The PDK used here is ASAP7 with modified .lib files: the timing, capacitance and power values were changed, while the .lef, .gds and wire RC files are unchanged. All results below are for the modified .lib, and differ from what the original PDK gives.

File: config.mk
export PLATFORM = asap7
export DESIGN_NAME = chan_scan_seq_flat
export DESIGN_NICKNAME = d
export VERILOG_FILES = /design/src/rtl/chan_scan_seq_if.sv /design/src/rtl/chan_scan_seq.sv /design/src/flat_wrapper.sv
export SDC_FILE = /design/constraint.sdc
export NUM_CORES = 1
export LEC_CHECK = 0
export ABC_AREA = 1
export BUFFER_PORTS_ARGS = -buffer_cell BUFx2_ASAP7_75t_R
export CAP_MARGIN = 20
export CORE_AREA = 1.5 1.5 13.9 23.4
export CORNER = WC
export CTS_BUF_LIST = BUFx8_ASAP7_75t_R
export CTS_CLUSTER_DIAMETER = 30
export DETAILED_ROUTE_END_ITERATION = 8
export DIE_AREA = 0 0 15.4 24.9
export PLACE_DENSITY = 0.65
export SLEW_MARGIN = 20
export SYNTH_ARGS = -nofsm -noshare
export SYNTH_HDL_FRONTEND = slang
export SYNTH_SLANG_ARGS = --single-unit
export TNS_END_PERCENT = 30
export WC_NLDM_LIB_FILES = /design/modified/asap7sc7p5t_AO_RVT_SS_nldm_211120.lib /design/modified/asap7sc7p5t_INVBUF_RVT_SS_nldm_220122.lib /design/modified/asap7sc7p5t_OA_RVT_SS_nldm_211120.lib /design/modified/asap7sc7p5t_SIMPLE_RVT_SS_nldm_211120.lib /design/modified/asap7sc7p5t_SEQ_RVT_SS_nldm_220123.lib
File: constraint.sdc
# times in ps, capacitances in fF
create_clock -name clk -period 300 [get_ports clk]
set_input_delay 30 -clock clk [delete_from_list [all_inputs] [get_ports clk]]
set_output_delay 30 -clock clk [all_outputs]
set_load 5 [all_outputs]
File: src/rtl/chan_scan_seq_if.sv
// rtl/chan_scan_seq_if.sv - control/status bundle between scan sequencer and its host
interface chan_scan_seq_if #(
  parameter int IDX_W = 7,
  parameter int CNT_W = 16
);
  logic             start;
  logic             abort;
  logic             cont;
  logic [IDX_W-1:0] first_ch;
  logic [IDX_W-1:0] last_ch;
  logic [CNT_W-1:0] dwell;
  logic [CNT_W-1:0] gap;
  logic [IDX_W-1:0] ch_idx;
  logic             ch_valid;
  logic             sample_stb;
  logic             busy;
  logic             done;
  logic             cfg_err;

  modport master (
    output start, abort, cont, first_ch, last_ch, dwell, gap,
    input  ch_idx, ch_valid, sample_stb, busy, done, cfg_err
  );

  modport slave (
    input  start, abort, cont, first_ch, last_ch, dwell, gap,
    output ch_idx, ch_valid, sample_stb, busy, done, cfg_err
  );
endinterface

File: src/rtl/chan_scan_seq.sv
// rtl/chan_scan_seq.sv - channel scan sequencer feeding the one-hot channel decoder
module chan_scan_seq #(
  parameter int NCH       = 80,
  parameter int IDX_W     = 7,
  parameter int CNT_W     = 16,
  parameter int BLANK_IDX = 127
) (
  input  logic            clk,
  input  logic            rst,
  chan_scan_seq_if.slave  bus
);
  localparam logic [IDX_W-1:0] BLANK = IDX_W'(BLANK_IDX);

  typedef enum logic [1:0] {IDLE, GAP, DWELL} state_t;

  state_t           state;
  logic [IDX_W-1:0] cur;
  logic [IDX_W-1:0] first_r;
  logic [IDX_W-1:0] last_r;
  logic [CNT_W-1:0] dwell_r;
  logic [CNT_W-1:0] gap_r;
  logic             cont_r;
  logic [CNT_W-1:0] cnt;  // cycles remaining in the current GAP/DWELL segment, minus one

  logic [IDX_W-1:0] next_cur;
  logic             bad_cfg;

  assign next_cur = (cur == last_r) ? first_r : cur + IDX_W'(1);
  assign bad_cfg  = (bus.first_ch > bus.last_ch) || (bus.last_ch >= IDX_W'(NCH)) ||
                    (bus.dwell == '0);

  always_ff @(posedge clk) begin
    if (rst) begin
      state          <= IDLE;
      cur            <= '0;
      first_r        <= '0;
      last_r         <= '0;
      dwell_r        <= '0;
      gap_r          <= '0;
      cont_r         <= 1'b0;
      cnt            <= '0;
      bus.ch_idx     <= BLANK;
      bus.ch_valid   <= 1'b0;
      bus.sample_stb <= 1'b0;
      bus.busy       <= 1'b0;
      bus.done       <= 1'b0;
      bus.cfg_err    <= 1'b0;
    end else begin
      bus.sample_stb <= 1'b0;
      bus.done       <= 1'b0;
      bus.cfg_err    <= 1'b0;
      if (bus.abort) begin
        state        <= IDLE;
        bus.ch_idx   <= BLANK;
        bus.ch_valid <= 1'b0;
        bus.busy     <= 1'b0;
      end else begin
        case (state)
          IDLE: begin
            if (bus.start) begin
              if (bad_cfg) begin
                bus.cfg_err <= 1'b1;
              end else begin
                first_r  <= bus.first_ch;
                last_r   <= bus.last_ch;
                dwell_r  <= bus.dwell;
                gap_r    <= bus.gap;
                cont_r   <= bus.cont;
                cur      <= bus.first_ch;
                bus.busy <= 1'b1;
                if (bus.gap != '0) begin
                  state <= GAP;
                  cnt   <= bus.gap - CNT_W'(1);
                end else begin
                  state          <= DWELL;
                  cnt            <= bus.dwell - CNT_W'(1);
                  bus.ch_idx     <= bus.first_ch;
                  bus.ch_valid   <= 1'b1;
                  bus.sample_stb <= (bus.dwell == CNT_W'(1));
                end
              end
            end
          end
          GAP: begin
            if (cnt == '0) begin
              state          <= DWELL;
              cnt            <= dwell_r - CNT_W'(1);
              bus.ch_idx     <= cur;
              bus.ch_valid   <= 1'b1;
              bus.sample_stb <= (dwell_r == CNT_W'(1));
            end else begin
              cnt <= cnt - CNT_W'(1);
            end
          end
          DWELL: begin
            if (cnt != '0) begin
              cnt            <= cnt - CNT_W'(1);
              bus.sample_stb <= (cnt == CNT_W'(1));
            end else if (cur == last_r && !cont_r) begin
              state        <= IDLE;
              bus.ch_idx   <= BLANK;
              bus.ch_valid <= 1'b0;
              bus.busy     <= 1'b0;
              bus.done     <= 1'b1;
            end else begin
              cur <= next_cur;
              if (gap_r != '0) begin
                state        <= GAP;
                cnt          <= gap_r - CNT_W'(1);
                bus.ch_idx   <= BLANK;
                bus.ch_valid <= 1'b0;
              end else begin
                cnt            <= dwell_r - CNT_W'(1);
                bus.ch_idx     <= next_cur;
                bus.sample_stb <= (dwell_r == CNT_W'(1));
              end
            end
          end
          default: state <= IDLE;
        endcase
      end
    end
  end
endmodule

File: src/flat_wrapper.sv
// flat-port wrapper written by rule: the top's interface ports become plain ports
module chan_scan_seq_flat 
#(
  parameter int NCH       = 80,
  parameter int IDX_W     = 7,
  parameter int CNT_W     = 16,
  parameter int BLANK_IDX = 127
)
  (clk, rst, bus_start, bus_abort, bus_cont, bus_first_ch, bus_last_ch, bus_dwell, bus_gap, bus_ch_idx, bus_ch_valid, bus_sample_stb, bus_busy, bus_done, bus_cfg_err);
  chan_scan_seq_if #(.IDX_W(IDX_W), .CNT_W(CNT_W)) bus_i ();
  input  logic clk;
  input  logic rst;
  input wire logic [$bits(bus_i.start)-1:0] bus_start;
  input wire logic [$bits(bus_i.abort)-1:0] bus_abort;
  input wire logic [$bits(bus_i.cont)-1:0] bus_cont;
  input wire logic [$bits(bus_i.first_ch)-1:0] bus_first_ch;
  input wire logic [$bits(bus_i.last_ch)-1:0] bus_last_ch;
  input wire logic [$bits(bus_i.dwell)-1:0] bus_dwell;
  input wire logic [$bits(bus_i.gap)-1:0] bus_gap;
  output wire logic [$bits(bus_i.ch_idx)-1:0] bus_ch_idx;
  output wire logic [$bits(bus_i.ch_valid)-1:0] bus_ch_valid;
  output wire logic [$bits(bus_i.sample_stb)-1:0] bus_sample_stb;
  output wire logic [$bits(bus_i.busy)-1:0] bus_busy;
  output wire logic [$bits(bus_i.done)-1:0] bus_done;
  output wire logic [$bits(bus_i.cfg_err)-1:0] bus_cfg_err;
  assign bus_i.start = bus_start;
  assign bus_i.abort = bus_abort;
  assign bus_i.cont = bus_cont;
  assign bus_i.first_ch = bus_first_ch;
  assign bus_i.last_ch = bus_last_ch;
  assign bus_i.dwell = bus_dwell;
  assign bus_i.gap = bus_gap;
  assign bus_ch_idx = bus_i.ch_idx;
  assign bus_ch_valid = bus_i.ch_valid;
  assign bus_sample_stb = bus_i.sample_stb;
  assign bus_busy = bus_i.busy;
  assign bus_done = bus_i.done;
  assign bus_cfg_err = bus_i.cfg_err;
  chan_scan_seq #(.NCH(NCH), .IDX_W(IDX_W), .CNT_W(CNT_W), .BLANK_IDX(BLANK_IDX)) u_core (.clk(clk), .rst(rst), .bus(bus_i));
endmodule
File: asap7_excerpts/config.mk
# Excerpt of asap7/config.mk
# The design's config.mk overrides what is set with ?=.
export DONT_USE_CELLS          = *x1p*_ASAP7* *xp*_ASAP7*
export DONT_USE_CELLS          += SDF* ICG*
export PLACE_DENSITY ?= 0.60
export MIN_ROUTING_LAYER       ?= M2
export MIN_CLK_ROUTING_LAYER   ?= M4
export MAX_ROUTING_LAYER       ?= M7
File: asap7_excerpts/tech.lef
# Excerpt of asap7/lef/asap7_tech_1x_201209.lef
LAYER M2
  TYPE ROUTING ;
  DIRECTION HORIZONTAL ;
  WIDTH 0.018 ;
  PITCH 0.045 0.036 ;
END M2
LAYER M3
  TYPE ROUTING ;
  DIRECTION VERTICAL ;
  PITCH 0.036 ;
  WIDTH 0.018 ;
END M3
LAYER M4
  TYPE ROUTING ;
  DIRECTION HORIZONTAL ;
  PITCH 0.048 ;
  WIDTH 0.024 ;
END M4
LAYER M5
  TYPE ROUTING ;
  DIRECTION VERTICAL ;
  PITCH 0.048 ;
  WIDTH 0.024 ;
END M5
LAYER M6
  TYPE ROUTING ;
  DIRECTION HORIZONTAL ;
  PITCH 0.064 ;
  WIDTH 0.032 ;
END M6
LAYER M7
  TYPE ROUTING ;
  DIRECTION VERTICAL ;
  PITCH 0.064 ;
  WIDTH 0.032 ;
  TYPE ROUTING ;
  DIRECTION VERTICAL ;
END M7
# Excerpt of asap7/lef/asap7sc7p5t_28_R_1x_220121a.lef
SITE asap7sc7p5t
  CLASS CORE ;
  SIZE 0.054 BY 0.270 ;
END asap7sc7p5t
File: asap7_excerpts/setRC.tcl
# Excerpt of asap7/setRC.tcl
# Resistance in kohm and capacitance in fF, per um of wire. Final timing uses extracted values instead.
set_layer_rc -layer M2 -resistance 4.62311E-02 -capacitance 1.84542E-01
set_layer_rc -layer M3 -resistance 3.63251E-02 -capacitance 1.53955E-01
set_layer_rc -layer M4 -resistance 2.03083E-02 -capacitance 1.89434E-01
set_layer_rc -layer M5 -resistance 1.93005E-02 -capacitance 1.71593E-01
set_layer_rc -layer M6 -resistance 1.18619E-02 -capacitance 1.76146E-01
set_layer_rc -layer M7 -resistance 1.25311E-02 -capacitance 1.47030E-01
set_wire_rc -signal -resistance 3.23151E-02 -capacitance 1.73323E-01
set_wire_rc -clock -resistance 5.13971E-02 -capacitance 1.44549E-01
File: asap7_excerpts/modified/cells.lib
/* modified .lib: these are not the original PDK's values */
/* An excerpt, not the whole library; the values are the modified ones that the flow read. Cells:
   for some kinds of gate, the type with the most total area after synthesis. It also covers part of
   the worst setup path after synthesis. Delay tables are given for some arcs of that path, cut to
   the rows and columns near its slews and loads. Of an arc's conditions, only those that set its
   delay on the path are kept. Further tables are examples, with their first few index points only.
   All files have the units and conditions of the first. Other cells, attributes and tables are
   omitted. */
/* /design/modified/asap7sc7p5t_AO_RVT_SS_nldm_211120.lib (modified) */
library (asap7sc7p5t_AO_RVT_SS_nldm_211120) {
  delay_model : table_lookup;
  capacitive_load_unit (1,ff);
  leakage_power_unit : "1pW";
  time_unit : "1ps";
  voltage_unit : "1V";
  nom_voltage : 0.63;
  lu_table_template (delay_template_7x7_x1) {
    variable_1 : input_net_transition;
    variable_2 : total_output_net_capacitance;
  }
  power_lut_template (power_template_7x7_x1) {
    variable_1 : input_transition_time;
    variable_2 : total_output_net_capacitance;
  }
  cell (AOI21x1_ASAP7_75t_R) {
    area : 0.11664;
    leakage_power () {
      value : 741.596;
    }
    pin (Y) {
      direction : output;
      function : "(!A1 * !B) + (!A2 * !B)";
      timing () {
        related_pin : "A2";
        timing_sense : negative_unate;
        timing_type : combinational;
        cell_rise (delay_template_7x7_x1) {
          index_1 ("10, 20");
          index_2 ("0.36, 0.72");
          values ( \
            "11.8214, 13.8161", \
            "13.9604, 15.9988" \
          );
        }
      }
      internal_power () {
        related_pin : "B";
        when : "(!A1 * !A2)";
        rise_power (power_template_7x7_x1) {
          index_1 ("5, 10");
          index_2 ("0.36, 0.72, 1.44");
          values ( \
            "0.192626, 0.194985, 0.197279", \
            "0.189306, 0.190557, 0.193804" \
          );
        }
      }
    }
    pin (A1) {
      direction : input;
      capacitance : 0.679437;
    }
    pin (A2) {
      direction : input;
      capacitance : 0.584332;
    }
    pin (B) {
      direction : input;
      capacitance : 0.703791;
    }
  }
}
/* /design/modified/asap7sc7p5t_INVBUF_RVT_SS_nldm_220122.lib (modified) */
library (asap7sc7p5t_INVBUF_RVT_SS_nldm_211120) {
  lu_table_template (delay_template_7x7_x1) {
    variable_1 : input_net_transition;
    variable_2 : total_output_net_capacitance;
  }
  cell (BUFx2_ASAP7_75t_R) {
    area : 0.0729;
    leakage_power () {
      value : 1301.27;
    }
    pin (Y) {
      direction : output;
      function : "A";
    }
    pin (A) {
      direction : input;
      capacitance : 0.339355;
    }
  }
  cell (BUFx6f_ASAP7_75t_R) {
    area : 0.1458;
    pin (Y) {
      direction : output;
      function : "A";
      timing () {
        related_pin : "A";
        timing_sense : positive_unate;
        timing_type : combinational;
        cell_fall (delay_template_7x7_x1) {
          index_1 ("5, 10, 20");
          index_2 ("2.88, 5.76");
          values ( \
            "16.6386, 19.0398", \
            "17.9808, 20.3366", \
            "20.4538, 22.8567" \
          );
        }
      }
    }
    pin (A) {
      direction : input;
      capacitance : 0.749891;
    }
  }
  cell (INVx1_ASAP7_75t_R) {
    area : 0.04374;
    leakage_power () {
      value : 297.006;
    }
    pin (Y) {
      direction : output;
      function : "!A";
    }
    pin (A) {
      direction : input;
      capacitance : 0.399349;
    }
  }
  cell (INVx2_ASAP7_75t_R) {
    area : 0.05832;
    pin (Y) {
      direction : output;
      function : "!A";
      timing () {
        related_pin : "A";
        timing_sense : negative_unate;
        timing_type : combinational;
        cell_fall (delay_template_7x7_x1) {
          index_1 ("10, 20, 40");
          index_2 ("1.44, 2.88");
          values ( \
            "7.28683, 10.0105", \
            "9.75513, 12.9328", \
            "13.1572, 17.5811" \
          );
        }
      }
    }
    pin (A) {
      direction : input;
      capacitance : 0.765458;
    }
  }
}
/* /design/modified/asap7sc7p5t_OA_RVT_SS_nldm_211120.lib (modified) */
library (asap7sc7p5t_OA_RVT_SS_nldm_211120) {
  lu_table_template (delay_template_7x7_x1) {
    variable_1 : input_net_transition;
    variable_2 : total_output_net_capacitance;
  }
  power_lut_template (power_template_7x7_x1) {
    variable_1 : input_transition_time;
    variable_2 : total_output_net_capacitance;
  }
  cell (OA21x2_ASAP7_75t_R) {
    area : 0.10206;
    pin (Y) {
      direction : output;
      function : "(A1 * B) + (A2 * B)";
      timing () {
        related_pin : "B";
        timing_sense : positive_unate;
        timing_type : combinational;
        when : "(A1 * !A2)";
        cell_rise (delay_template_7x7_x1) {
          index_1 ("5, 10, 20");
          index_2 ("1.44, 2.88");
          values ( \
            "27.2961, 32.3535", \
            "28.4798, 33.5107", \
            "30.6571, 35.6977" \
          );
        }
      }
    }
    pin (A1) {
      direction : input;
      capacitance : 0.384754;
    }
    pin (A2) {
      direction : input;
      capacitance : 0.407193;
    }
    pin (B) {
      direction : input;
      capacitance : 0.398706;
    }
  }
  cell (OAI21x1_ASAP7_75t_R) {
    area : 0.11664;
    leakage_power () {
      value : 1355.54;
    }
    pin (Y) {
      direction : output;
      function : "(!A1 * !A2) + (!B)";
      internal_power () {
        related_pin : "B";
        when : "(!A1 * A2)";
        rise_power (power_template_7x7_x1) {
          index_1 ("5, 10, 20");
          index_2 ("0.72, 1.44");
          values ( \
            "0.260313, 0.26357", \
            "0.255686, 0.258936", \
            "0.249446, 0.253824" \
          );
        }
      }
    }
    pin (A1) {
      direction : input;
      capacitance : 0.77118;
    }
    pin (A2) {
      direction : input;
      capacitance : 0.655775;
    }
    pin (B) {
      direction : input;
      capacitance : 0.87567;
    }
  }
}
/* /design/modified/asap7sc7p5t_SIMPLE_RVT_SS_nldm_211120.lib (modified) */
library (asap7sc7p5t_SIMPLE_RVT_SS_nldm_211120) {
  lu_table_template (delay_template_7x7_x1) {
    variable_1 : input_net_transition;
    variable_2 : total_output_net_capacitance;
  }
  cell (AND3x1_ASAP7_75t_R) {
    area : 0.08748;
    leakage_power () {
      value : 693.588;
    }
    pin (Y) {
      direction : output;
      function : "(A * B * C)";
      timing () {
        related_pin : "A";
        timing_sense : positive_unate;
        timing_type : combinational;
        cell_rise (delay_template_7x7_x1) {
          index_1 ("5, 10");
          index_2 ("0.72, 1.44");
          values ( \
            "24.5959, 29.0702", \
            "25.5243, 29.9723" \
          );
        }
      }
    }
    pin (A) {
      direction : input;
      capacitance : 0.416988;
    }
    pin (B) {
      direction : input;
      capacitance : 0.388461;
    }
    pin (C) {
      direction : input;
      capacitance : 0.387861;
    }
  }
  cell (NAND2x1_ASAP7_75t_R) {
    area : 0.08748;
    leakage_power () {
      value : 693.532;
    }
    pin (Y) {
      direction : output;
      function : "(!A) + (!B)";
    }
    pin (A) {
      direction : input;
      capacitance : 0.924899;
    }
    pin (B) {
      direction : input;
      capacitance : 0.924444;
    }
  }
  cell (NAND2x2_ASAP7_75t_R) {
    area : 0.1458;
    pin (Y) {
      direction : output;
      function : "(!A) + (!B)";
      timing () {
        related_pin : "A";
        timing_sense : negative_unate;
        timing_type : combinational;
        cell_fall (delay_template_7x7_x1) {
          index_1 ("40, 80");
          index_2 ("1.44, 2.88, 5.76");
          values ( \
            "17.0024, 20.9348, 27.7748", \
            "21.6013, 26.7341, 35.2096" \
          );
        }
      }
    }
    pin (A) {
      direction : input;
      capacitance : 1.79122;
    }
    pin (B) {
      direction : input;
      capacitance : 1.91095;
    }
  }
  cell (NOR2x1_ASAP7_75t_R) {
    area : 0.08748;
    leakage_power () {
      value : 933.246;
    }
    pin (Y) {
      direction : output;
      function : "(!A * !B)";
    }
    pin (A) {
      direction : input;
      capacitance : 0.639339;
    }
    pin (B) {
      direction : input;
      capacitance : 0.649845;
    }
  }
  cell (NOR2x2_ASAP7_75t_R) {
    area : 0.1458;
    pin (Y) {
      direction : output;
      function : "(!A * !B)";
      timing () {
        related_pin : "B";
        timing_sense : negative_unate;
        timing_type : combinational;
        cell_rise (delay_template_7x7_x1) {
          index_1 ("10, 20");
          index_2 ("5.76, 11.52, 23.04");
          values ( \
            "24.5749, 40.7947, 73.0154", \
            "27.1203, 43.3599, 75.5628" \
          );
        }
      }
    }
    pin (A) {
      direction : input;
      capacitance : 1.23089;
    }
    pin (B) {
      direction : input;
      capacitance : 1.31051;
    }
  }
  cell (OR3x1_ASAP7_75t_R) {
    area : 0.08748;
    leakage_power () {
      value : 913.322;
    }
    pin (Y) {
      direction : output;
      function : "(A) + (B) + (C)";
      timing () {
        related_pin : "B";
        timing_sense : positive_unate;
        timing_type : combinational;
        cell_fall (delay_template_7x7_x1) {
          index_1 ("5, 10, 20");
          index_2 ("0.72, 1.44");
          values ( \
            "24.1724, 27.3157", \
            "24.805, 27.9482", \
            "26.0031, 29.1495" \
          );
        }
      }
    }
    pin (A) {
      direction : input;
      capacitance : 0.433851;
    }
    pin (B) {
      direction : input;
      capacitance : 0.403613;
    }
    pin (C) {
      direction : input;
      capacitance : 0.404025;
    }
  }
  cell (XOR2x2_ASAP7_75t_R) {
    area : 0.16038;
    leakage_power () {
      value : 1744.51;
    }
    pin (Y) {
      direction : output;
      function : "(A * !B) + (!A * B)";
      timing () {
        related_pin : "A";
        timing_sense : positive_unate;
        timing_type : combinational;
        when : "!B";
        cell_rise (delay_template_7x7_x1) {
          index_1 ("5, 10, 20");
          index_2 ("1.44, 2.88, 5.76");
          values ( \
            "17.4942, 20.7277, 26.299", \
            "18.2656, 21.4922, 27.0596", \
            "19.5944, 22.8209, 28.3793" \
          );
        }
      }
    }
    pin (A) {
      direction : input;
      capacitance : 0.677804;
    }
    pin (B) {
      direction : input;
      capacitance : 0.720925;
    }
  }
}
/* /design/modified/asap7sc7p5t_SEQ_RVT_SS_nldm_220123.lib (modified) */
library (asap7sc7p5t_SEQ_RVT_SS_nldm_220123) {
  lu_table_template (delay_template_7x7) {
    variable_1 : input_net_transition;
    variable_2 : total_output_net_capacitance;
  }
  power_lut_template (passive_power_template_7x1) {
    variable_1 : input_transition_time;
  }
  cell (DFFHQNx1_ASAP7_75t_R) {
    area : 0.2916;
    leakage_power () {
      value : 1700.05;
    }
    pin (QN) {
      direction : output;
      function : "IQN";
      timing () {
        related_pin : "CLK";
        timing_sense : non_unate;
        timing_type : rising_edge;
        cell_rise (delay_template_7x7) {
          index_1 ("5, 10");
          index_2 ("2.88, 5.76");
          values ( \
            "58.7709, 72.7043", \
            "59.964, 73.8949" \
          );
        }
      }
    }
    pin (CLK) {
      direction : input;
      capacitance : 0.410907;
      internal_power () {
        when : "(!D * !QN)";
        fall_power (passive_power_template_7x1) {
          index_1 ("5, 10, 20");
          values ( \
            "0.500945, 0.498611, 0.494063" \
          );
        }
      }
    }
    pin (D) {
      direction : input;
      capacitance : 0.482748;
    }
    ff (IQN,IQNN) {
      clocked_on : "CLK";
      next_state : "!D";
    }
  }
}
The following results are with the modified .lib, not the original.
The excerpt's cells in the synthesized netlist
{"cell_type": "DFFHQNx1", "n": 84, "total_area_um2": 24.494}
{"cell_type": "AOI21x1", "n": 120, "total_area_um2": 13.997}
{"cell_type": "OAI21x1", "n": 71, "total_area_um2": 8.281}
{"cell_type": "XOR2x2", "n": 46, "total_area_um2": 7.377}
{"cell_type": "INVx1", "n": 164, "total_area_um2": 7.173}
{"cell_type": "OR3x1", "n": 78, "total_area_um2": 6.823}
{"cell_type": "OA21x2", "n": 61, "total_area_um2": 6.226}
{"cell_type": "BUFx2", "n": 75, "total_area_um2": 5.468}
{"cell_type": "NAND2x1", "n": 54, "total_area_um2": 4.724}
{"cell_type": "NOR2x1", "n": 52, "total_area_um2": 4.549}
{"cell_type": "AND3x1", "n": 17, "total_area_um2": 1.487}
{"cell_type": "BUFx6f", "n": 4, "total_area_um2": 0.583}
{"cell_type": "NOR2x2", "n": 2, "total_area_um2": 0.292}
{"cell_type": "NAND2x2", "n": 1, "total_area_um2": 0.146}
{"cell_type": "INVx2", "n": 2, "total_area_um2": 0.117}
{"cell_type": "types not in the excerpt (14)", "n": 129, "total_area_um2": 14.011}
{"cell_type": "total", "n": 960, "total_area_um2": 105.749}

Worst setup path after synthesis, arc by arc
OpenSTA, ideal clock, no wires.
{"block": "synth_path_start", "path_type": "reg2reg", "launch_clk_at_ps": 0.0}
{"cell_type": "DFFHQNx1", "pins": "CLK -> QN", "edge_in_out": "rise -> rise", "in_slew_ps": 0.0, "fanout": 5, "load_fF": 3.49, "cell_delay_ps": 60.5}
{"cell_type": "NAND2x2", "pins": "A -> Y", "edge_in_out": "rise -> fall", "in_slew_ps": 44.2, "fanout": 3, "load_fF": 1.72, "cell_delay_ps": 18.3}
{"cell_type": "OR2x2", "pins": "B -> Y", "edge_in_out": "fall -> fall", "in_slew_ps": 19.1, "fanout": 1, "load_fF": 0.75, "cell_delay_ps": 20.5}
{"cell_type": "BUFx6f", "pins": "A -> Y", "edge_in_out": "fall -> fall", "in_slew_ps": 8.1, "fanout": 8, "load_fF": 3.49, "cell_delay_ps": 18.0}
{"cell_type": "OR3x1", "pins": "B -> Y", "edge_in_out": "fall -> fall", "in_slew_ps": 9.4, "fanout": 1, "load_fF": 0.75, "cell_delay_ps": 24.9}
{"cell_type": "BUFx6f", "pins": "A -> Y", "edge_in_out": "fall -> fall", "in_slew_ps": 10.9, "fanout": 5, "load_fF": 4.08, "cell_delay_ps": 19.2}
{"cell_type": "NOR2x2", "pins": "B -> Y", "edge_in_out": "fall -> rise", "in_slew_ps": 10.1, "fanout": 10, "load_fF": 6.48, "cell_delay_ps": 26.6}
{"cell_type": "NOR2x2", "pins": "B -> Y", "edge_in_out": "rise -> fall", "in_slew_ps": 46.3, "fanout": 10, "load_fF": 6.92, "cell_delay_ps": 34.3}
{"cell_type": "INVx3", "pins": "A -> Y", "edge_in_out": "fall -> rise", "in_slew_ps": 42.9, "fanout": 4, "load_fF": 2.45, "cell_delay_ps": 16.1}
{"cell_type": "OA21x2", "pins": "B -> Y", "edge_in_out": "rise -> rise", "in_slew_ps": 18.6, "fanout": 1, "load_fF": 0.77, "cell_delay_ps": 28.0}
{"cell_type": "INVx2", "pins": "A -> Y", "edge_in_out": "rise -> fall", "in_slew_ps": 12.8, "fanout": 4, "load_fF": 2.40, "cell_delay_ps": 9.9}
{"cell_type": "OR3x1", "pins": "A -> Y", "edge_in_out": "fall -> fall", "in_slew_ps": 11.3, "fanout": 1, "load_fF": 0.58, "cell_delay_ps": 22.9}
{"cell_type": "AOI21x1", "pins": "A2 -> Y", "edge_in_out": "fall -> rise", "in_slew_ps": 10.0, "fanout": 1, "load_fF": 0.48, "cell_delay_ps": 12.5}
{"block": "synth_path_end", "arrival_time_ps": 311.7, "t_required_ps": 280.3, "slack_ps": -31.4}

The following results are with the modified .lib, not the original.
==> out/results.ini <==
[yosys]
synth.yosys.warnings = 1
async_flop_share = 0
ys_types = 29
syn_area_per_cell_sq_um = 0.110
yosysSeqAreaShare = 0.232
synth_nets = 1011
ys_ff_latch = 84
syn-cell-area_sq_um = 106
synthFlopType = DFFHQNx1
syn_inst = 960

[floorplan]
fp.coreArea_sq_um = 267
rows = 80
io-pin-count = 63
die_h_microns = 24.9
die_x_microns = 15.4
start_util = 0.396
die_area_sq_um = 383

[finish]
fin_cells = 1208
final_cell_mix = INVx1, AOI21x1, BUFx6f
final_common_cell = INVx1
diodes = 0
area_growth_pct = 18.9
drive_above_1_share = 0.315
final_nets = 1094

[detailed_routing]
wl_per_cell_microns = 2.22
drt-pass1-iter-count = 3
wl_m3_mm = 1.59
post_drt_via_cell_ratio = 6.69
drc_errors = 0
drtIter0Drc = 127
m4_wirelength_microns = 169
wl_m2_microns = 810
ant_nets = 0
wl_mm = 2.68
num_vias = 8087

[grt]
grt_pass1_wl_mm = 4.02
grt_util_all_layers = 0.0844
grt-ovfl-total = 0
grt_pass1_vias = 7592
grt_max_degree = 56

[power]
p_leak_nw = 1020
p_per_area_mw_per_mm2 = 6890
p_total_uw = 866
max-vdd-ir-drop_mv = 2.29

[worst_setup_path]
reg2reg_to = u_core.cur[2]$_SDFFE_PP0P_
r2r-start = u_core.cnt[0]$_SDFFE_PP0P_
end_kind = flop
path_class = reg -> reg
path_max_fanout = 7
slowest_delay_ps = 62
critPathSlowestCell = DFFHQNx1
cp_data_arrival_time_ps = 336
start_kind = flop
critPathRequiredTime_ps = 337
path_cells = NAND2x2 -> OR2x2 -> OR3x1 -> NOR2x2 -> AO21x1 -> NAND2x1 -> BUFx6f -> OR3x1 -> AOI21x1
r2r_slack_ps = 1
timing.critical_path.mode_cell = OR3x1
r2r_cells = 9

[hold_path]
hold_depth = 4
worstHoldEndpoint = u_core.cont_r$_SDFFE_PP0P_
worstHoldPathType = in -> reg
min-delay-start = bus_cont

[place]
dpl.hpwl_mm = 2.27
place_ws_ps = -13.9
portBuffers = 62
gp_congestion = 0.583
dpl.cell_count = 1182

[timing]
min_period_over_period = 0.996
rsz0062_at_grt = yes
worst_pin_slew_ps = 110
finalHoldViolCount = 0
fmax_mhz = 3350
fin_ws_ps = 1.21
relSlewSlack = 0.656
setup_viol = 0
timing.final.crit_period_ps = 299
setup-tns-final_ps = 0
fin_skew_ps = 3.29
slew_viol_final = 0
fin_hold_ws_ps = 16.9

[outcome]
status = completed

[clock_tree]
cts-buffers-inserted = 9
holdBufCountCts = 0
cts.sinks = 84
root_buffer = BUFx8
path_clk_slew_ps = 19
clock_latency_ps = 54
clockBufferDepth = 2
htreeDepth = 3
cts_tree = built

[job]
maxCapViolCount = 0

==> flip-flops by register name (all words and copies together), names as in the netlist <==
signal / flops
u_core.dwell_r: 16
u_core.bus.ch_idx: 7
u_core.bus.ch_valid: 1
u_core.first_r: 7
u_core.state: 2
u_core.cont_r: 1
u_core.cur: 7
u_core.gap_r: 16
u_core.bus.cfg_err: 1
u_core.last_r: 7
u_core.bus.busy: 1
u_core.bus.sample_stb: 1
u_core.bus.done: 1
u_core.cnt: 16
==> cell usage after synthesis, types with 6 or more instances <==
library cell	instances	area share
AOI22x1	15	0.021
NAND2x1	54	0.045
BUFx2	75	0.052
AND2x2	12	0.0099
OR3x1	78	0.065
XOR2x2	46	0.070
OR2x2	18	0.015
AND3x1	17	0.014
NOR2x1	52	0.043
BUFx3	8	0.0066
AO21x1	27	0.022
OA21x2	61	0.059
AO22x1	6	0.0074
AOI211x1	6	0.0099
OR4x1	20	0.019
INVx1	164	0.068
AOI21x1	120	0.13
DFFHQNx1	84	0.23
OAI21x1	71	0.078
==> routing by layer <==
layer,global-route usage,share of wire,vias to the layer above
M1,-,-,3283
M2,0.140,0.30,4443
M3,0.211,0.59,312
M4,0.0219,0.063,49
M5,0.0302,0.041,0
M6,0,0,0
M7,0,0,-
==> how the worst max path moves through the flow <==
stage / startpoint / endpoint / slack, ps / cells past startpoint
2_1_floorplan: u_core.cnt[0]$_SDFFE_PP0P_ / u_core.state[0]$_SDFFE_PP0P_ / -31 / 12
3_3_place_gp: bus_first_ch[1] / u_core.cnt[4]$_SDFFE_PP0P_ / -8 / 11
3_5_place_dp: bus_first_ch[1] / u_core.cnt[2]$_SDFFE_PP0P_ / -14 / 11
4_1_cts: u_core.cur[0]$_SDFFE_PP0P_ / u_core.cur[3]$_SDFFE_PP0P_ / -3 / 10
5_1_grt: u_core.cnt[0]$_SDFFE_PP0P_ / u_core.cur[2]$_SDFFE_PP0P_ / -7 / 9
6_report: u_core.cnt[0]$_SDFFE_PP0P_ / u_core.cur[2]$_SDFFE_PP0P_ / 1 / 9
==> cell type report <==
| class | instances | area (sq um) |
|---|---|---|
| sequential | 84 | 24.5 |
| fill | 1454 | 141 |
| timing repair buffer | 159 | 18.6 |
| clock inverter | 7 | 1.34 |
| tap | 160 | 4.67 |
| clock buffer | 9 | 1.57 |
| inverter | 169 | 7.80 |
| multi-input combinational | 620 | 67.3 |
==> cell families after synthesis <==
logic type | count (synthesis) | share of synthesized area
buffers and inverters | 256 | 0.135
flip-flops | 84 | 0.232
AND/OR/NAND/NOR | 263 | 0.227
AO/OA/AOI/OAI | 309 | 0.334
XOR/XNOR | 48 | 0.0728
==> where the power goes <==
part	switching [mW]	internal (mW)	leakage [nW]
registers	0.00828	0.317	121
logic	0.163	0.178	869
clock network	0.0980	0.102	25.8
==> stage by stage <==
stage / cell area, sq um / utilization
2_1_floorplan: 106 / -
3_3_place_gp: 121 / 0.453
3_5_place_dp: 121 / 0.453
4_1_cts: 124 / 0.464
5_1_grt: 126 / 0.471
6_report: 126 / 0.471
==> worst max-delay path, delay by kind of cell, from the launching register on <==
| family | cells | cell delay (ps) |
|---|---|---|
| AND/OR/NAND/NOR | 6 | 142 |
| flip-flops | 1 | 62 |
| AO/OA/AOI/OAI | 2 | 54 |
| buffers and inverters | 1 | 23 |
==> repair_timing <==
item                                   CTS  global route
gates resized for setup                  2            10
setup buffers                            0             9
setup endpoints to repair               18            26
cloned                                   0             1
pin swaps                                0            15
endpoints found under the hold margin    0             0
Power figures use the tool's default switching activity.
